### config.mk
export PLATFORM = ihp-sg13g2
export DESIGN_NAME = pulse_event_arb
export DESIGN_NICKNAME = d
export VERILOG_FILES = /design/src/rtl/parammod_evt_pkg.sv /design/src/rtl/oneshot.sv /design/src/rtl/rr_pick.sv /design/src/rtl/pulse_event_arb.sv
export SDC_FILE = /design/constraint.sdc
export NUM_CORES = 1
export LEC_CHECK = 0
export ABC_AREA = 1
export BUFFER_PORTS_ARGS = -buffer_cell sg13g2_buf_2
export CAP_MARGIN = 10
export CORE_MARGIN = 20
export CORE_UTILIZATION = 52
export CTS_CLUSTER_DIAMETER = 200
export DETAILED_ROUTE_END_ITERATION = 10
export HOLD_SLACK_MARGIN = 0.05
export PLACE_DENSITY_LB_ADDON = 0.12
export SLEW_MARGIN = 0
export SYNTH_ARGS = -nofsm -noshare
export SYNTH_HDL_FRONTEND = slang
export SYNTH_HIERARCHICAL = 1
export SYNTH_SLANG_ARGS = --single-unit
### constraint.sdc
create_clock -name clk -period 1.1 [get_ports clk]
set_clock_uncertainty 0.2 [all_clocks]
set_input_delay 0.11 -clock clk [delete_from_list [all_inputs] [get_ports clk]]
set_output_delay 0.11 -clock clk [all_outputs]
set_load 0.02 [all_outputs]
### src/rtl/parammod_evt_pkg.sv
// Shared types and constants for the pulse event arbiter slice.
package parammod_evt_pkg;

  typedef enum logic [1:0] {EVT_IDLE, EVT_OFFER, EVT_GAP} evt_state_e;

  typedef enum logic {LOW = 1'b0, HIGH = 1'b1} act_e;

  localparam int GAP_W = 8;

  // (base + off) mod n for base < n and off < n, without a divider.
  function automatic int wrap_idx(input int base, input int off, input int n);
    int s;
    s = base + off;
    return (s >= n) ? s - n : s;
  endfunction

endpackage

### src/rtl/oneshot.sv
// One-cycle pulse on the transition of a synchronised level into its active value.
module oneshot
  import parammod_evt_pkg::*;
#(
  parameter act_e ACT = HIGH
) (
  input  logic clk,
  input  logic reset,
  input  logic level_in,
  output logic pulse
);

  logic was_act;

  // NOTE: state registers use non-blocking assignments so every flop samples pre-edge values.
  always_ff @(posedge clk) begin
    if (reset) was_act <= 1'b0;
    else       was_act <= (level_in == ACT);
  end

  assign pulse = (level_in == ACT) && !was_act;

endmodule

### src/rtl/rr_pick.sv
// Combinational round-robin picker: first set request at or after ptr, with wrap.
module rr_pick
  import parammod_evt_pkg::*;
#(
  parameter  int N   = 4,
  localparam int IDW = $clog2(N)
) (
  input  logic [N-1:0]   req,
  input  logic [IDW-1:0] ptr,
  output logic           any,
  output logic [IDW-1:0] idx
);

  always_comb begin
    // NOTE: every output gets a default first so no path through the block infers a latch.
    any = |req;
    idx = '0;
    // Scan farthest-first so the nearest request at or after ptr overwrites the rest.
    for (int k = N - 1; k >= 0; k--) begin
      if (req[wrap_idx(int'(ptr), k, N)]) idx = IDW'(wrap_idx(int'(ptr), k, N));
    end
  end

endmodule

### src/rtl/pulse_event_arb.sv
// Per-channel edge capture, pending/overflow tracking and round-robin issue of
// one event at a time on a valid/ready port with an idle gap after each accept.
module pulse_event_arb
  import parammod_evt_pkg::*;
#(
  parameter  int   N   = 4,
  parameter  act_e ACT = HIGH,
  parameter  int   GAP = 2,
  localparam int   IDW = $clog2(N)
) (
  input  logic           clk,
  input  logic           reset,
  input  logic [N-1:0]   level_in,
  output logic           evt_valid,
  output logic [IDW-1:0] evt_id,
  input  logic           evt_ready,
  output logic [N-1:0]   pend_out,
  output logic [N-1:0]   ovf_out,
  input  logic           clr_ovf
);

  evt_state_e       state;
  logic [GAP_W-1:0] gap_cnt;
  logic [IDW-1:0]   ptr;
  logic [IDW-1:0]   pick_idx;
  logic             pick_any;
  logic [N-1:0]     pulse;
  logic [N-1:0]     accept;

  for (genvar i = 0; i < N; i++) begin : g_edge
    oneshot #(.ACT(ACT)) u_oneshot (
      .clk      (clk),
      .reset    (reset),
      .level_in (level_in[i]),
      .pulse    (pulse[i])
    );
  end

  rr_pick #(.N(N)) u_pick (
    .req (pend_out),
    .ptr (ptr),
    .any (pick_any),
    .idx (pick_idx)
  );

  always_comb begin
    accept = '0;
    if (evt_valid && evt_ready) accept[evt_id] = 1'b1;
  end

  // A pulse on the channel being accepted re-arms it instead of counting as overflow.
  always_ff @(posedge clk) begin
    if (reset) begin
      pend_out <= '0;
      ovf_out  <= '0;
    end else begin
      pend_out <= pulse | (pend_out & ~accept);
      ovf_out  <= (pulse & pend_out & ~accept) | (ovf_out & ~{N{clr_ovf}});
    end
  end

  always_ff @(posedge clk) begin
    if (reset) begin
      state     <= EVT_IDLE;
      evt_valid <= 1'b0;
      evt_id    <= '0;
      ptr       <= '0;
      gap_cnt   <= '0;
    end else begin
      case (state)
        EVT_IDLE: begin
          if (pick_any) begin
            evt_id    <= pick_idx;
            evt_valid <= 1'b1;
            state     <= EVT_OFFER;
          end
        end
        EVT_OFFER: begin
          if (evt_ready) begin
            evt_valid <= 1'b0;
            ptr       <= (evt_id == IDW'(N - 1)) ? '0 : evt_id + IDW'(1);
            if (GAP > 0) begin
              gap_cnt <= GAP_W'(GAP);
              state   <= EVT_GAP;
            end else begin
              state   <= EVT_IDLE;
            end
          end
        end
        EVT_GAP: begin
          gap_cnt <= gap_cnt - GAP_W'(1);
          if (gap_cnt == GAP_W'(1)) state <= EVT_IDLE;
        end
        default: begin
          evt_valid <= 1'b0;
          state     <= EVT_IDLE;
        end
      endcase
    end
  end

endmodule
==> flow_metrics.tcl, run 1 <==
set metrics [dict create \
    status "finished with violations" \
    violations "setup timing" \
    relSlewSlack 0.932 \
    netlist_area_um2 2800 \
    placementRows 18 \
    drv_fanout 0 \
    synth_cells 196 \
    die_x_um 113 \
    worst_slack_ns -0.0705 \
    reg2reg_from "ptr[0]" \
    clk_pin_slew_worst_paths_ns 0.05 \
    drv_cap 0 \
    hp-class "in2reg" \
    totalWireLength_um 4720 \
    period_minus_slack_ns 1.17 \
    path_class "reg2reg" \
    ioPinCount 19 \
    syn2layout_area_growth_pct 26.2 \
    overflow 0 \
    drt-pass1-iter-count 4 \
    insertion_delay_ns 0.20 \
    multi_input_area_um2 1180 \
    htreeDepth 2 \
    via_per_inst 5.00 \
    dpl-instance-area_um2 3170 \
    synth_warnings 8 \
    die_y_um 113 \
    end_kind "register" \
    fin_setup_tns_ns -0.140 \
    wl_per_cell_um 17.5 \
    n_antenna_cell 0 \
    nets 277 \
    fin_crit_sh 1.06 \
    ant_nets 0 \
    synth-compound-area-share 0.0980 \
    synth_common_cells "dfrbpq_1, nand2_1, inv_1, a21oi_1, nor2_1" \
    synth.largest_area_cell "dfrbpq_1" \
    grt_pass1_vias 1390 \
    rsz0062_at_grt "true" \
    required_ns 0.97 \
    p_per_area_nw_per_um2 651 \
    seq_area_um2 1330 \
    tapCellCount 0 \
    dieArea_um2 12800 \
    drv_slew 0 \
    worst_pin_slew_ns 0.170 \
    num_vias 1351 \
    avgSynthCellArea_um2 14.3 \
    cts-root-buf "buf_4" \
    critical_path_peak_fanout 3 \
    cts_inserted_buffers 5 \
    r2r_slack_ns -0.07 \
    antenna_found_initial 0 \
    numPortBuffers 18 \
    drt-initial-drc-count 53 \
    clk_path_buf_depth 2 \
    cts_tree "done" \
    ys_top_cells_by_area "dfrbpq_1, a21oi_1, nand2_1" \
    synthMuxAreaShare 0 \
    final-hold-violation-count 0 \
    core_um2 4960 \
    ys_ff_latch 27 \
    dp_slack_ns -0.0687 \
    setup_viol 3 \
    grt_max_degree 9 \
    yosysTopAreaCellShare 0.473 \
    yosys.area_share.simple 0.306 \
    drc 0 \
    clock.fmax_mhz 854 \
    whs_path_depth 4 \
    start_util 0.563 \
    power_leakage_uw 0.111 \
    max-vdd-ir-drop_mv 4.18 \
    critPathLaunchType "register" \
    synth_top_flop_cell "dfrbpq_1" \
    synth_comb_area_leader "simple AND/OR/NAND/NOR gates" \
    crit_arrival_ns 1.04 \
    hp-start "reset" \
    rr_worst_depth 10 \
    ys_seq_area_frac 0.473 \
    grtUsageTotal 0.0559 \
    hpwl_um 3650 \
    synthXorXnorAreaFrac 0.0104 \
    postLayoutCellArea_um2 3530 \
    min_to "g_edge[3].u_oneshot/was_act" \
    r2r-end "evt_id[0]" \
    drive_gt1_frac 0.274 \
    grt_pass1_wl_um 7960 \
    place.gp.congestion 0.504 \
    ys_types 24 \
    cts_sinks 27 \
    fill_cells 238 \
]
stage by stage:
stage	util	power [µW]	hold WS, ns	cells
2_1_floorplan	-	1770	-0.0366	218
3_3_place_gp	0.638	1860	0.0625	244
3_5_place_dp	0.638	1870	0.0635	244
4_1_cts	0.697	2300	-0.141	265
5_1_grt	0.711	2410	0.0667	270
6_report	0.711	2300	0.0651	270
timing repair:
action                                  CTS  global route
pin swaps                                 2             5
setup buffers                             2             4
hold buffers                             11             1
endpoints found under the hold margin    26             5
resized for setup                         2             8
endpoints found under the setup margin    2            10
how the worst max path moves through the flow:
stage	start	endpoint	slack [ns]	cells past startpoint
2_1_floorplan	ptr[0]	evt_id[0]	0.006	9
3_3_place_gp	ptr[0]	evt_id[0]	-0.03	11
3_5_place_dp	ptr[0]	evt_id[1]	-0.07	11
4_1_cts	ptr[0]	evt_id[1]	-0.07	11
5_1_grt	ptr[0]	evt_id[0]	-0.16	10
6_report	ptr[0]	evt_id[0]	-0.07	10
logic make-up (layout without fill, tap and decap cells):
logic type	after synthesis	after routing
buffers and inverters	35	87
flip-flops	27	27
AO/OA/AOI/OAI	30	30
XOR/XNOR	2	2
other	5	27
AND/OR/NAND/NOR	97	97
power breakdown:
group	switching [µW]	internal, µW	total, µW
registers	49.6	1430	1480
clock network	206	191	398
logic	237	181	418
total	493	1800	2300
state kept, by name (all words and copies together), names as in the netlist:
name	count
evt_valid	1
state	2
ovf_out	4
gap_cnt	8
pend_out	4
evt_id	2
ptr	2
g_edge.u_oneshot/was_act	4
critical path, stage by stage, from the launching register on:
cell and delay (ns):
dfrbpq_2 0.20, buf_1 0.08, xor2_1 0.15, nor2_2 0.07, nor2_2 0.06, nand2_2 0.06, nand2_2 0.04, nand2_2 0.04
nand2_2 0.03, o21ai_1 0.05, a21oi_1 0.07
area by class of cell:
cell class | instances | share of cell area
clock buffer | 7 | 0.0247
clock inverter | 1 | 0.00154
inverter | 31 | 0.0628
multi-input combinational | 129 | 0.333
sequential | 27 | 0.378
tie | 27 | 0.0556
timing repair buffer | 48 | 0.144
layer usage:
metal	vias to the layer above	track usage	wire length, µm	part of all wire
Metal3	39	0.0824	1890	0.40
Metal4	0	0	201	0.043
Metal1	748	-	-	-
Metal2	564	0.150	2630	0.56
Metal5	-	0	0	0
placed cells by master (no fill, tap or decap):
cell type,instances
a21oi_2,1
buf_4,5
dlygate4sd3_1,12
nor2_1,20
nor2_2,14
nand3b_1,1
nor3_1,2
nand4_1,2
inv_8,1
inv_4,6
nand2b_1,2
nor2b_1,2
tiehi,27
nand2_1,26
nor2b_2,4
inv_2,4
nand3_1,11
dfrbpq_2,6
buf_8,1
inv_1,21
nand2_2,13
xnor2_1,1
buf_2,19
xor2_1,1
o21ai_1,6
a21oi_1,22
buf_1,18
a22oi_1,1
dfrbpq_1,21
Power figures use the tool's default switching activity.
==> run 2: changes to the inputs <==
ABC_AREA = unset   (was 1)
CORE_UTILIZATION = 51   (was 52)
==> run 2 against run 1 <==
Compared with the run above:
- the flow still finishes with violations (setup timing)
- clock-buffer cell count decreased by 2
- power shrank 6.9%
- critical path depth is 6 lower
- critical endpoint is now gap_cnt[5]
- largest cell class unchanged
- largest power group unchanged
==> flow_metrics.tcl, run 2 <==
set metrics [dict create \
    drv_fanout 0 \
    htreeDepth 2 \
    clock.fmax_mhz 898 \
    rsz0062_at_grt "true" \
    dp_slack_ns -0.0286 \
    cts_sinks 27 \
    fill_cells 223 \
    synth_top_flop_cell "dfrbpq_1" \
    via_per_inst 5.14 \
    drive_gt1_frac 0.210 \
    grt_pass1_wl_um 6670 \
    die_y_um 110 \
    path_class "reg2reg" \
    clk_path_buf_depth 2 \
    ioPinCount 19 \
    netlist_area_um2 2490 \
    yosysTopAreaCellShare 0.531 \
    drt-pass1-iter-count 4 \
    dr_wl_metal3_um 1750 \
    wl_per_cell_um 18.6 \
    ant_nets 0 \
    grtUsageTotal 0.0492 \
    status "finished with violations" \
    hp-class "in2reg" \
    drv_cap 0 \
    core_um2 4470 \
    critical_path_peak_fanout 8 \
    postLayoutCellArea_um2 3170 \
    p_per_area_nw_per_um2 675 \
    largest_reg_flops 8 \
    n_antenna_cell 0 \
    layout_common_cells "tiehi, dfrbpq_1, a21oi_1" \
    multi_input_area_um2 1050 \
    worst_slack_ns -0.0142 \
    placementRows 17 \
    place.gp.congestion 0.485 \
    drt-metal2-wl_um 2270 \
    rr_worst_depth 4 \
    syn2layout_area_growth_pct 27.2 \
    numPortBuffers 18 \
    hpwl_um 3080 \
    synth_cells 149 \
    end_kind "register" \
    synth_warnings 8 \
    mostFrequentLayoutCell "tiehi" \
    grt_pass1_vias 1145 \
    period_minus_slack_ns 1.11 \
    startpoint "gap_cnt[3]" \
    hp-start "evt_ready" \
    antenna_found_initial 0 \
    totalWireLength_um 4070 \
    top_register "gap_cnt" \
    num_vias 1126 \
    ys_seq_area_frac 0.531 \
    cts_inserted_buffers 5 \
    clk_pin_slew_worst_paths_ns 0.05 \
    violations "setup timing" \
    cts-root-buf "buf_4" \
    whs_path_depth 4 \
    ys_top_cells_by_area "dfrbpq_1, a21oi_1, o21ai_1" \
    nets 228 \
    fin_crit_sh 1.01 \
    wl_metal4_um 58 \
    final-hold-violation-count 0 \
    die_x_um 110 \
    setup_viol 2 \
    ys_types 27 \
    overflow 0 \
    cts_tree "done" \
    drt-initial-drc-count 23 \
    synth.largest_area_cell "dfrbpq_1" \
    reg2reg_from "gap_cnt[3]" \
    dpl-instance-area_um2 2890 \
    start_util 0.557 \
    insertion_delay_ns 0.20 \
    synth_common_cells "dfrbpq_1, a21oi_1, o21ai_1, nand2b_1, inv_1" \
    seq_area_um2 1330 \
    worst_pin_slew_ns 0.148 \
    tapCellCount 0 \
    power_leakage_uw 0.0963 \
    relSlewSlack 0.941 \
    avgSynthCellArea_um2 16.7 \
    crit_arrival_ns 1.00 \
    drc 0 \
    required_ns 0.98 \
    grt_max_degree 9 \
    dieArea_um2 12100 \
    max-vdd-ir-drop_mv 7.88 \
    critPathLaunchType "register" \
    drv_slew 0 \
    synth.most_common_cell "dfrbpq_1" \
    power_uw 2140 \
    ys_ff_latch 27 \
]
## run 2: cell type report
| cell class | instances | share of cell area |
|---|---|---|
| inverter | 9 | 0.0155 |
| timing repair buffer | 47 | 0.147 |
| sequential | 27 | 0.419 |
| clock inverter | 1 | 0.00172 |
| clock buffer | 5 | 0.0229 |
| tie | 27 | 0.0619 |
| multi-input combinational | 103 | 0.331 |
## run 2: worst paths after layout
check                    end  slack, ns
hold reg to reg   gap_cnt[3]       0.11
setup reg to reg  gap_cnt[5]      -0.01
setup / recovery  gap_cnt[5]      -0.01
hold / removal     evt_valid       0.06
## run 2: layer usage
layer   share of wire  track usage  vias to the layer above
Metal1              -            -                      637
Metal2           0.56        0.124                      470
Metal3           0.43       0.0786                       19
Metal4          0.014            0                        0
Metal5              0            0                        -
## run 2: critical path, stage by stage, from the launching register on
cell and delay [ns]:
dfrbpq_1 0.18, or3_1 0.16, or3_2 0.22, or2_1 0.14
a21o_1 0.10
## run 2: kinds of logic (layout without fill, tap and decap cells)
family                 after synthesis  in the layout  synth area share
buffers and inverters               14             62            0.0430
other                                5             27            0.0146
multiplexers                         1              1           0.00729
AND/OR/NAND/NOR                     63             63             0.254
flip-flops                          27             27             0.531
XOR/XNOR                             1              1           0.00583
AO/OA/AOI/OAI                       38             38             0.144
## run 2: what timing repair did
item,in CTS,in global routing
setup buffers,5,0
gates resized for setup,2,7
hold buffers,7,0
setup endpoints to repair,4,11
hold endpoints to repair,18,0
pin swaps,6,3
## run 2: through the flow
| step | util | TNS, ns | instances | hold WS [ns] |
|---|---|---|---|---|
| 2_1_floorplan | - | 0 | 171 | -0.0396 |
| 6_report | 0.708 | -0.0197 | 219 | 0.0584 |
| 5_1_grt | 0.708 | -0.199 | 219 | 0.0644 |
| 3_5_place_dp | 0.646 | -0.0567 | 201 | 0.0782 |
| 4_1_cts | 0.699 | -0.0282 | 219 | 0.0501 |
| 3_3_place_gp | 0.646 | 0 | 201 | 0.0742 |
## run 2: where the power goes
group	switching, µW	internal [µW]	total, µW
Combinational	157	158	315
Sequential	34.5	1420	1450
Clock	202	171	373
Total	393	1750	2140
